### config.mk
export PLATFORM = asap7
export DESIGN_NAME = ram_burst_master_flat
export DESIGN_NICKNAME = d
export VERILOG_FILES = /design/src/rtl/ram_burst_master_if.sv /design/src/rtl/ram_burst_master.sv /design/src/flat_wrapper.sv
export SDC_FILE = /design/constraint.sdc
export NUM_CORES = 1
export LEC_CHECK = 0
export BUFFER_PORTS_ARGS = -buffer_cell BUFx2_ASAP7_75t_R
export CORE_ASPECT_RATIO = 0.8
export CORE_MARGIN = 1
export CORE_UTILIZATION = 54
export CORNER = TC
export DETAILED_ROUTE_END_ITERATION = 8
export PLACE_DENSITY = 0.82
export SLEW_MARGIN = 25
export SYNTH_ARGS = -nofsm -noshare
export SYNTH_HDL_FRONTEND = slang
export SYNTH_SLANG_ARGS = --single-unit
### constraint.sdc
# times in ps, capacitances in fF
create_clock -name clk -period 290 [get_ports clk]
set_input_delay 14.5 -clock clk [delete_from_list [all_inputs] [get_ports clk]]
set_output_delay 14.5 -clock clk [all_outputs]
set_load 1 [all_outputs]
### src/rtl/ram_burst_master_if.sv
// Requester-side handshake bundle for ram_burst_master: command, write-beat and read-beat streams.
interface ram_burst_master_if #(
  parameter int unsigned DATA_WIDTH = 32,
  parameter int unsigned ADDR_WIDTH = 7,
  parameter int unsigned LEN_WIDTH  = 8
);
  logic                  cmd_valid;
  logic                  cmd_ready;
  logic                  cmd_write;
  logic [ADDR_WIDTH-1:0] cmd_addr;
  logic [LEN_WIDTH-1:0]  cmd_len;

  logic                  wr_valid;
  logic [DATA_WIDTH-1:0] wr_data;
  logic                  wr_ready;

  logic                  rd_valid;
  logic [DATA_WIDTH-1:0] rd_data;
  logic                  rd_ready;

  // Requester (processing datapath) view
  modport master (
    output cmd_valid, cmd_write, cmd_addr, cmd_len,
    output wr_valid, wr_data,
    output rd_ready,
    input  cmd_ready, wr_ready, rd_valid, rd_data
  );

  // Burst master view
  modport slave (
    input  cmd_valid, cmd_write, cmd_addr, cmd_len,
    input  wr_valid, wr_data,
    input  rd_ready,
    output cmd_ready, wr_ready, rd_valid, rd_data
  );
endinterface

### src/rtl/ram_burst_master.sv
// Burst read/write initiator for a single-port synchronous RAM with 1-cycle read latency.
// Optional XOR checksum of all transferred beats when RAM_MST_CHECKSUM_EN is defined.
module ram_burst_master #(
  parameter int unsigned DATA_WIDTH = 32,
  parameter int unsigned ADDR_WIDTH = 7,
  parameter int unsigned LEN_WIDTH  = 8
) (
  input  logic                  clk,
  input  logic                  rst_n,
  ram_burst_master_if.slave     bus,
  output logic                  busy,
  output logic                  ram_we,
  output logic [ADDR_WIDTH-1:0] ram_addr,
  output logic [DATA_WIDTH-1:0] ram_d,
  input  logic [DATA_WIDTH-1:0] ram_q
`ifdef RAM_MST_CHECKSUM_EN
  ,
  output logic [DATA_WIDTH-1:0] rd_csum
`endif
);

  localparam int unsigned OCC_WIDTH = 3;

  typedef enum logic [1:0] {
    IDLE  = 2'd0,
    WRITE = 2'd1,
    READ  = 2'd2,
    DRAIN = 2'd3
  } state_t;

  state_t                state;
  logic [ADDR_WIDTH-1:0] addr_cnt;
  logic [LEN_WIDTH-1:0]  beat_cnt;
  logic                  inflight;

  logic [1:0]            buf_cnt;
  logic                  buf_wp;
  logic                  buf_rp;
  logic [DATA_WIDTH-1:0] skid [2];

  logic                  cmd_hs;
  logic                  wr_beat;
  logic                  rd_valid_c;
  logic [DATA_WIDTH-1:0] rd_data_c;
  logic                  rd_pop;
  logic                  rd_issue;
  logic                  skid_push;
  logic                  skid_pop;
  logic                  last_beat;
  logic [OCC_WIDTH-1:0]  occupancy;

  // Handshake and credit decode
  always_comb begin
    cmd_hs     = bus.cmd_valid && (state == IDLE);
    wr_beat    = bus.wr_valid && (state == WRITE);
    last_beat  = (beat_cnt == '0);
    rd_valid_c = (buf_cnt != 2'd0) || inflight;
    rd_data_c  = '0;
    if (buf_cnt != 2'd0) begin
      rd_data_c = skid[buf_rp];
    end else if (inflight) begin
      rd_data_c = ram_q;
    end
    rd_pop     = rd_valid_c && bus.rd_ready;
    occupancy  = OCC_WIDTH'(buf_cnt) + OCC_WIDTH'(inflight);
    // Entries plus in-flight, net of this cycle's pop, must stay below two
    rd_issue   = (state == READ) && (occupancy < (OCC_WIDTH'(2) + OCC_WIDTH'(rd_pop)));
    // Arriving word bypasses the skid only when the skid is empty and it is consumed now
    skid_push  = inflight && !((buf_cnt == 2'd0) && rd_pop);
    skid_pop   = rd_pop && (buf_cnt != 2'd0);
  end

  assign bus.cmd_ready = (state == IDLE);
  assign bus.wr_ready  = (state == WRITE);
  assign bus.rd_valid  = rd_valid_c;
  assign bus.rd_data   = rd_data_c;
  assign busy          = (state != IDLE);
  assign ram_we        = wr_beat;
  assign ram_addr      = addr_cnt;
  assign ram_d         = (state == WRITE) ? bus.wr_data : '0;

  // Burst sequencing: address/beat counters and state
  always_ff @(posedge clk or negedge rst_n) begin
    if (!rst_n) begin
      state    <= IDLE;
      addr_cnt <= '0;
      beat_cnt <= '0;
      inflight <= 1'b0;
    end else begin
      inflight <= rd_issue;
      case (state)
        IDLE: begin
          if (cmd_hs) begin
            addr_cnt <= bus.cmd_addr;
            beat_cnt <= bus.cmd_len;
            state    <= bus.cmd_write ? WRITE : READ;
          end
        end
        WRITE: begin
          if (wr_beat) begin
            addr_cnt <= addr_cnt + ADDR_WIDTH'(1);
            beat_cnt <= beat_cnt - LEN_WIDTH'(1);
            if (last_beat) begin
              state <= IDLE;
            end
          end
        end
        READ: begin
          if (rd_issue) begin
            addr_cnt <= addr_cnt + ADDR_WIDTH'(1);
            beat_cnt <= beat_cnt - LEN_WIDTH'(1);
            if (last_beat) begin
              state <= DRAIN;
            end
          end
        end
        DRAIN: begin
          if (rd_pop && (occupancy == OCC_WIDTH'(1))) begin
            state <= IDLE;
          end
        end
        default: state <= IDLE;
      endcase
    end
  end

  // Skid occupancy and pointers
  always_ff @(posedge clk or negedge rst_n) begin
    if (!rst_n) begin
      buf_cnt <= 2'd0;
      buf_wp  <= 1'b0;
      buf_rp  <= 1'b0;
    end else begin
      if (skid_push) begin
        buf_wp <= ~buf_wp;
      end
      if (skid_pop) begin
        buf_rp <= ~buf_rp;
      end
      buf_cnt <= buf_cnt + 2'(skid_push) - 2'(skid_pop);
    end
  end

  // Skid storage needs no reset; occupancy qualifies it
  always_ff @(posedge clk) begin
    if (skid_push) begin
      skid[buf_wp] <= ram_q;
    end
  end

`ifdef RAM_MST_CHECKSUM_EN
  logic [DATA_WIDTH-1:0] csum;

  // XOR of every read beat delivered and every write beat accepted in the current burst
  always_ff @(posedge clk or negedge rst_n) begin
    if (!rst_n) begin
      csum <= '0;
    end else if (cmd_hs) begin
      csum <= '0;
    end else if (rd_pop) begin
      csum <= csum ^ rd_data_c;
    end else if (wr_beat) begin
      csum <= csum ^ bus.wr_data;
    end
  end

  assign rd_csum = csum;
`endif

endmodule
### src/flat_wrapper.sv
// flat-port wrapper written by rule: the top's interface ports become plain ports
module ram_burst_master_flat 
#(
  parameter int unsigned DATA_WIDTH = 32,
  parameter int unsigned ADDR_WIDTH = 7,
  parameter int unsigned LEN_WIDTH  = 8
)
  (clk, rst_n, busy, ram_we, ram_addr, ram_d, ram_q, bus_cmd_valid, bus_cmd_write, bus_cmd_addr, bus_cmd_len, bus_wr_valid, bus_wr_data, bus_rd_ready, bus_cmd_ready, bus_wr_ready, bus_rd_valid, bus_rd_data);
  ram_burst_master_if #(.DATA_WIDTH(DATA_WIDTH), .ADDR_WIDTH(ADDR_WIDTH), .LEN_WIDTH(LEN_WIDTH)) bus_i ();
  input  logic clk;
  input  logic rst_n;
  output logic busy;
  output logic ram_we;
  output logic [ADDR_WIDTH-1:0] ram_addr;
  output logic [DATA_WIDTH-1:0] ram_d;
  input  logic [DATA_WIDTH-1:0] ram_q;
  input wire logic [$bits(bus_i.cmd_valid)-1:0] bus_cmd_valid;
  input wire logic [$bits(bus_i.cmd_write)-1:0] bus_cmd_write;
  input wire logic [$bits(bus_i.cmd_addr)-1:0] bus_cmd_addr;
  input wire logic [$bits(bus_i.cmd_len)-1:0] bus_cmd_len;
  input wire logic [$bits(bus_i.wr_valid)-1:0] bus_wr_valid;
  input wire logic [$bits(bus_i.wr_data)-1:0] bus_wr_data;
  input wire logic [$bits(bus_i.rd_ready)-1:0] bus_rd_ready;
  output wire logic [$bits(bus_i.cmd_ready)-1:0] bus_cmd_ready;
  output wire logic [$bits(bus_i.wr_ready)-1:0] bus_wr_ready;
  output wire logic [$bits(bus_i.rd_valid)-1:0] bus_rd_valid;
  output wire logic [$bits(bus_i.rd_data)-1:0] bus_rd_data;
  assign bus_i.cmd_valid = bus_cmd_valid;
  assign bus_i.cmd_write = bus_cmd_write;
  assign bus_i.cmd_addr = bus_cmd_addr;
  assign bus_i.cmd_len = bus_cmd_len;
  assign bus_i.wr_valid = bus_wr_valid;
  assign bus_i.wr_data = bus_wr_data;
  assign bus_i.rd_ready = bus_rd_ready;
  assign bus_cmd_ready = bus_i.cmd_ready;
  assign bus_wr_ready = bus_i.wr_ready;
  assign bus_rd_valid = bus_i.rd_valid;
  assign bus_rd_data = bus_i.rd_data;
  ram_burst_master #(.DATA_WIDTH(DATA_WIDTH), .ADDR_WIDTH(ADDR_WIDTH), .LEN_WIDTH(LEN_WIDTH)) u_core (.clk(clk), .rst_n(rst_n), .bus(bus_i), .busy(busy), .ram_we(ram_we), .ram_addr(ram_addr), .ram_d(ram_d), .ram_q(ram_q));
endmodule
==> results of run 1 <==
-- sequential cells by signal, indices dropped and copies added, names as in the netlist --
| register | cells |
|---|---|
| u_core.inflight | 1 |
| u_core.state | 2 |
| u_core.beat_cnt | 8 |
| u_core.ram_addr | 7 |
| u_core.buf_cnt | 2 |
| u_core.skid | 64 |
| u_core.buf_wp | 1 |
| u_core.buf_rp | 1 |
-- worst paths after layout --
kind	endpoint	slack, ps	cells after the start
setup / recovery	u_core.skid[1][6]$_DFFE_PP_	5	6
setup reg to reg	u_core.skid[1][6]$_DFFE_PP_	5	6
max in group asynchronous	u_core.ram_addr[0]$_DFFE_PN0P_	252	4
min in group asynchronous	u_core.ram_addr[5]$_DFFE_PN0P_	11	4
hold / removal	u_core.skid[1][15]$_DFFE_PP_	5	4
hold reg to reg	u_core.skid[0][8]$_DFFE_PP_	65	2
-- layer usage --
layer / vias to the layer above / part of all wire, % / global-route usage (%)
M3: 561 / 49 / 23.4
M6: 0 / 0 / 0
M2: 3423 / 32 / 24.6
M4: 139 / 13 / 3.48
M5: 0 / 6.0 / 3.78
M7: - / 0 / 0
M1: 2626 / - / -
-- synthesized netlist by cell type (all sizes together), types with 6 or more instances --
master,instances
OR3,17
NAND2,75
OR2,6
OA21,73
INV,55
OR4,8
AO32,14
DFFHQN,64
AO22,6
AOI21,6
AND3,72
DFFASRHQN,22
BUF,51
NOR2,36
AND2,14
AO21,75
-- per-stage QoR --
stage	power [uW]	setup slack, ps	utilization [%]	setup TNS, ps	hold WS [ps]
6_report	2790	4.94	73.1	0	4.83
4_1_cts	2720	0.231	71.8	0	0.0181
5_1_grt	2890	-3.99	73.1	-20.9	0.520
3_5_place_dp	2430	12.1	64.6	0	34.3
3_3_place_gp	2400	15.7	64.6	0	33.6
2_1_floorplan	2130	37.9	-	0	-6.66
-- cell families (layout without fill, tap and decap cells) --
| group | after synthesis | in the layout |
|---|---|---|
| other | 1 | 22 |
| flip-flops | 86 | 86 |
| XOR/XNOR | 5 | 5 |
| AND/OR/NAND/NOR | 237 | 238 |
| AO/OA/AOI/OAI | 185 | 185 |
| buffers and inverters | 106 | 355 |
-- cell usage in the layout (no fill, tap or decap), types with 13 or more instances in the layout --
cell type	n
AND2x2	13
AND3x1	72
AO21x1	74
AO32x1	14
BUFx2	257
DFFASRHQNx1	22
DFFHQNx1	64
INVx1	53
NAND2x1	74
NOR2x1	36
OA21x2	73
OR3x1	17
TIEHIx1	22
-- worst max-delay path, stage by stage (launching register included) --
cell and delay (ps):
DFFASRHQNx1 72, BUFx6f 28, AND3x1 23, OR3x1 37, BUFx6f 35, NAND2x1 27
OA21x2 25
-- where the power goes --
group | switching [uW] | internal (uW) | leakage (uW)
logic | 802 | 909 | 0.0589
registers | 157 | 675 | 0.0185
clock network | 130 | 119 | 0.00275
-- layout make-up --
| class | count | area (um^2) | area share, % |
|---|---|---|---|
| Multi-Input combinational cell | 428 | 40.9 | 41.8 |
| Sequential cell | 86 | 27.0 | 27.6 |
| Timing Repair Buffer | 284 | 22.4 | 22.8 |
| Inverter | 55 | 2.43 | 2.49 |
| Tap cell | 76 | 2.22 | 2.26 |
| Clock buffer | 12 | 1.68 | 1.71 |
| Tie cell | 22 | 0.962 | 0.982 |
| Clock inverter | 4 | 0.408 | 0.417 |
-- timing repair --
item                                    CTS  global route
hold buffers                             93             5
gates resized for setup                   8            19
pin swaps                                 0             1
cloned                                    0             4
hold endpoints to repair                102             5
setup buffers                             4             3
endpoints found under the setup margin   66            77
==> results.tsv, run 1 <==
metric	value	unit
main combinational cell family by area after synthesis	simple AND/OR/NAND/NOR gates	
Inst Count DP	842	
M3 wire len	892	um
clk root buf	BUFx4	
GPL Wtd Cong	0.600	
floorplan row count	38	
worst path required time	344	ps
clk_skew	4.36	ps
final instance area	97.9	um^2
Clk Latency, worst-skew pair	66	ps
drt drc	0	
routed wire length	1840	um
# diodes	0	
Rel. slew slack	64.8	%
R2R Path Start	u_core.buf_cnt[1]$_DFF_PN0_	
DPL Wire Length	1210	um
M4 wire length	237	um
DRT iter0 DRCs	196	
Clk pin slew, worst setup/hold paths	28	ps
synthesized instance count	620	
Port Buffers	160	
share of flip-flops with an asynchronous set or reset	25.6	%
chip width	15.1	um
post-synthesis cell type count	34	
layout cell share with drive strength beyond 1	46.2	%
Seq/Total Area, Yosys	36.4	%
crit end category	flip-flop	
CTS Buffer Depth	2	
leading area contributor after synthesis	DFFHQNx1	
Max Slew Vio Count	0	
unrepaired setup endpoints after global routing	yes	
final setup fails	0	
yosys warns	1	
DR vias	6749	
WP data arrival	339	ps
Yosys reg bits	86	
GRT overflow	0	
top post-synthesis cells by area	DFFHQNx1 (25%), DFFASRHQNx1 (11%), OA21x2 (10%), NAND2x1 (8.8%), AO21x1 (8.7%)	
mapped cell area	74.2	um^2
Routed WL per cell	1.90	um
status	complete, no violations	
post-synthesis compound-gate area fraction	25.3	%
Num CTS Buffers	9	
area of the die	189	um^2
final net count	971	
Fmax	3510	MHz
post-synthesis xor/xnor area fraction	1.08	%
min-delay src	ram_q[15]	
largest net degree at the start of global routing	65	
Hold Crit Class	input pin to flip-flop	
leakage power	0.0801	uW
top cell type's share of synthesized area	25.2	%
first-pass GRT wire length	2810	um
wire length on M2	595	um
area delta synth->final	32.0	%
area share of and/or/nand/nor cells after synthesis	28.4	%
final worst-path cycle share	98.3	%
# fillers	664	
initial core utilization	55.3	%
final cell count without fillers	967	
PwrDens	28500	mW/mm^2
H-tree Lvls	3	
nature of the critical path startpoint	flip-flop	
VDD IR max	0.00849	V
Top Ports	161	
Least-Margin Pin Slew	113	ps
DP Area	86.7	um^2
Tmin final	285	ps
ys flop type	DFFHQNx1	
Hold Vio Cnt, Final	0	
Crit Path Class	flip-flop to flip-flop	
TritonCTS clock tree	done	
core area	134	um^2
Avg Cell Area, Syn	0.120	um^2
GRT Util Overall	11.3	%
Critical path origin	u_core.buf_cnt[1]$_DFF_PN0_	
die height	12.5	um
routed vias/inst	6.98	
Routed Antenna Nets	0	
total clock sinks	86	
synthesized-area fraction occupied by adder cells	0	%
1st-pass router iterations	4	
vias in the first global route	6327	
total of max-cap violations	0	
Max FO, Critical Path	50	
(Power assumes the default switching activity.)
==> run 2: changes to the inputs <==
ABC_AREA = 1   (was not set)
PLACE_DENSITY = 0.83   (was 0.82)
REMOVE_ABC_BUFFERS = 1   (was not set)
==> run 2 against run 1 <==
  * The flow now finishes with violations (setup timing)
  * Setup slack worse by 6.5 ps
  * First-iteration DRC count is 14% lower
  * Hold slack worse by 1.8 ps
  * Synthesized cell count is 6.1% lower
  * Clock-buffer cell count stayed put
  * Register-to-register slack better by 3 ps
  * Largest cell class unchanged
  * Sequential share of layout area is 0.13 points lower
  * Critical endpoint is now bus_rd_data[4]
  * Via count is 0.46% lower
  * Critical path type is now flip-flop to primary output
  * Critical path depth is 1 lower
  * Sequential power is 4.1% lower
  * Clock power is 16% lower
==> results.tsv, run 2 <==
metric	value	unit	change
Register-to-Register Setup Slack	8	ps	was 5 ps
Power Total	2800	uW	was 2790 uW
Seq/Total Area, Yosys	37.7	%	was 36.4%
leading area contributor after synthesis	DFFHQNx1		unchanged
Inst Count DP	814		was 842
top cells by count, synth	AO21x1 (78), AND3x1 (69), DFFHQNx1 (64)		was NAND2x1 (75), AO21x1 (74), OA21x2 (73)
Largest register FFs	64		unchanged
Tmin final	292	ps	was 285 ps
Avg Cell Area, Syn	0.123	um^2	was 0.120 um^2
GPL Wtd Cong	0.621		was 0.600
unrepaired setup endpoints after global routing	yes		unchanged
yosys warns	1		unchanged
Top Ports	161		unchanged
Max FO, Critical Path	32		was 50
PwrDens	28400	mW/mm^2	was 28500 mW/mm^2
Reg2Reg Capture Point	u_core.ram_addr[2]$_DFFE_PN0P_		was u_core.skid[1][6]$_DFFE_PP_
top cell type's share of synthesized area	26.1	%	was 25.2%
Yosys reg bits	86		unchanged
routed wire length	1900	um	was 1840 um
synthesized instance count	582		was 620
PnR worst setup slack	-1.54	ps	was 4.94 ps
Num CTS Buffers	9		unchanged
Hold Crit Class	input pin to flip-flop		unchanged
first-pass GRT wire length	2910	um	was 2810 um
# diodes	0		unchanged
1st-pass router iterations	4		unchanged
chip width	14.9	um	was 15.1 um
Least-Margin Pin Slew	100	ps	was 113 ps
DR vias	6718		was 6749
floorplan row count	37		was 38
H-tree Lvls	3		unchanged
DPL Wire Length	1170	um	was 1210 um
most frequent cells in the layout	BUFx2 (255), AO21x1 (77), AND3x1 (69)		was BUFx2 (257), NAND2x1 (74), AO21x1 (74)
Routed WL per cell	2.00	um	was 1.90 um
Reg area	27.0	um^2	unchanged
TNS Setup	-1.54	ps	was 0 ps
drt drc	0		unchanged
CTS Buffer Depth	2		unchanged
post-synthesis cell type count	31		was 34
top post-synthesis cells by area	DFFHQNx1 (26%), DFFASRHQNx1 (12%), AO21x1 (9.5%), AND3x1 (8.4%), NOR2x1 (6.1%)		was DFFHQNx1 (25%), DFFASRHQNx1 (11%), OA21x2 (10%), NAND2x1 (8.8%), AO21x1 (8.7%)
most common cell after layout, fill and taps aside	BUFx2		unchanged
Multi-input gate area	38.5	um^2	was 40.9 um^2
vias in the first global route	6528		was 6327
core area	128	um^2	was 134 um^2
Hold Crit Depth	4		unchanged
DRT iter0 DRCs	169		was 196
layout cell share with drive strength beyond 1	45.5	%	was 46.2%
area of the die	183	um^2	was 189 um^2
Clk Latency, worst-skew pair	65	ps	was 66 ps
total of max-cap violations	0		unchanged
final worst-path cycle share	101	%	was 98.3%
initial core utilization	56.0	%	was 55.3%
leakage power	0.0810	uW	was 0.0801 uW
DP Area	85.2	um^2	was 86.7 um^2
final instance area	98.4	um^2	was 97.9 um^2
Routed Antenna Nets	0		unchanged
crit end category	primary output		was flip-flop
clk_skew	3.80	ps	was 4.36 ps
mapped cell area	71.6	um^2	was 74.2 um^2
Max Slew Vio Count	0		unchanged
final net count	959		was 971
final cell count without fillers	953		was 967
top-count cell post-synth	AO21x1		was NAND2x1
VDD IR max	0.00868	V	was 0.00849 V
Crit Path Class	flip-flop to primary output		was flip-flop to flip-flop
min-delay src	ram_q[12]		was ram_q[15]
routed vias/inst	7.05		was 6.98
ys flop type	DFFHQNx1		unchanged
R2R cell count	7		was 6
final setup fails	1		was 0
share of flip-flops with an asynchronous set or reset	25.6	%	unchanged
GRT overflow	0		unchanged
# fillers	578		was 664
WHS	3.01	ps	was 4.83 ps
die height	12.3	um	was 12.5 um
GRT Util Overall	12.1	%	was 11.3%
total clock sinks	86		unchanged
TritonCTS clock tree	done		unchanged
WP data arrival	277	ps	was 339 ps
area delta synth->final	37.4	%	was 32.0%
Endpoint, Worst Hold	u_core.skid[0][12]$_DFFE_PP_		was u_core.skid[1][15]$_DFFE_PP_
Port Buffers	160		unchanged
Hold Vio Cnt, Final	0		unchanged
Clk pin slew, worst setup/hold paths	26	ps	was 28 ps
worst path required time	276	ps	was 344 ps
clk root buf	BUFx4		unchanged
failing checks	setup timing		
status	finished, violations left		was complete, no violations
Fmax	3430	MHz	was 3510 MHz
nature of the critical path startpoint	flip-flop		unchanged
R2R Path Start	u_core.buf_cnt[1]$_DFF_PN0_		unchanged
Rel. slew slack	68.7	%	was 64.8%
largest net degree at the start of global routing	38		was 65
largest reg by FF count	u_core.skid		unchanged
## run 2: changes by cell type in the layout (fill, tap and decap cells not counted), moves of 6 or more
cell,delta
AOI21x1,+25
XOR2x2,+6
AO32x1,+18
OA21x2,-37
AND2x2,-6
OR4x1,-7
BUFx3,+21
OR3x1,-15
INVx1,+7
NAND2x1,-35
NOR2x2,+13
OAI21x1,+11
## run 2: routing by layer
metal	vias to the layer above	wire, um	track usage (%)
M7	-	0	0
M4	107	311	6.12
M2	3455	587	24.2
M6	0	0	0
M3	619	916	24.8
M1	2537	-	-
M5	0	88	4.01
## run 2: through the flow
stage	utilization [%]	worst slack, ps
after floorplan	-	-201
after global placement	66.6	15.3
after detailed placement	66.6	7.08
after CTS	74.5	-3.19
after global routing	77.0	-9.93
final	77.0	-1.54
## run 2: power breakdown
part / total, uW / internal [uW] / switching (uW)
Sequential: 797 / 666 / 131
Clock: 210 / 87.1 / 123
Combinational: 1790 / 903 / 885
## run 2: what timing repair did
item | CTS | global route
pin swaps | 0 | 1
gates resized for setup | 11 | 51
cloned | 2 | 4
endpoints found under the hold margin | 104 | 5
hold buffers | 103 | 5
setup buffers | 3 | 6
endpoints found under the setup margin | 32 | 77
## run 2: how the worst max path moves through the flow
stage	slack [ps]	endpoint	startpoint	cells after the start
global route	-10	bus_rd_data[4]	u_core.buf_cnt[0]$_DFF_PN0_	5
CTS	-3	bus_rd_data[31]	u_core.buf_rp$_DFFE_PN0P_	5
detailed placement	7	u_core.ram_addr[2]$_DFFE_PN0P_	u_core.buf_cnt[0]$_DFF_PN0_	8
finish	-2	bus_rd_data[4]	u_core.buf_cnt[0]$_DFF_PN0_	5
floorplan	-201	u_core.beat_cnt[0]$_DFFE_PN0P_	u_core.state[1]$_DFFE_PN0P_	7
global placement	15	u_core.state[1]$_DFFE_PN0P_	u_core.buf_cnt[0]$_DFF_PN0_	8
## run 2: cell type report
type | instances | area share, %
clock buffers | 12 | 1.33
inverters | 65 | 3.08
well taps | 74 | 2.19
flip-flops and latches | 86 | 27.4
clock inverters | 4 | 0.356
multi-input cells | 382 | 39.1
tie cells | 22 | 0.978
repair buffers | 308 | 25.5
## run 2: critical path, cell delays in order (launching register included)
cell,delay [ps]
DFFASRHQNx1,73
AND2x4,28
INVx1,11
BUFx10,28
AO32x1,42
BUFx2,22
## run 2: cell families (layout without fill, tap and decap cells)
| group | Yosys count | after routing | share of synthesized area, % |
|---|---|---|---|
| other | 1 | 22 | 0.0611 |
| flip-flops | 86 | 86 | 37.7 |
| XOR/XNOR | 9 | 9 | 2.02 |
| AO/OA/AOI/OAI | 193 | 193 | 27.6 |
| AND/OR/NAND/NOR | 180 | 180 | 23.0 |
| buffers and inverters | 113 | 389 | 9.63 |
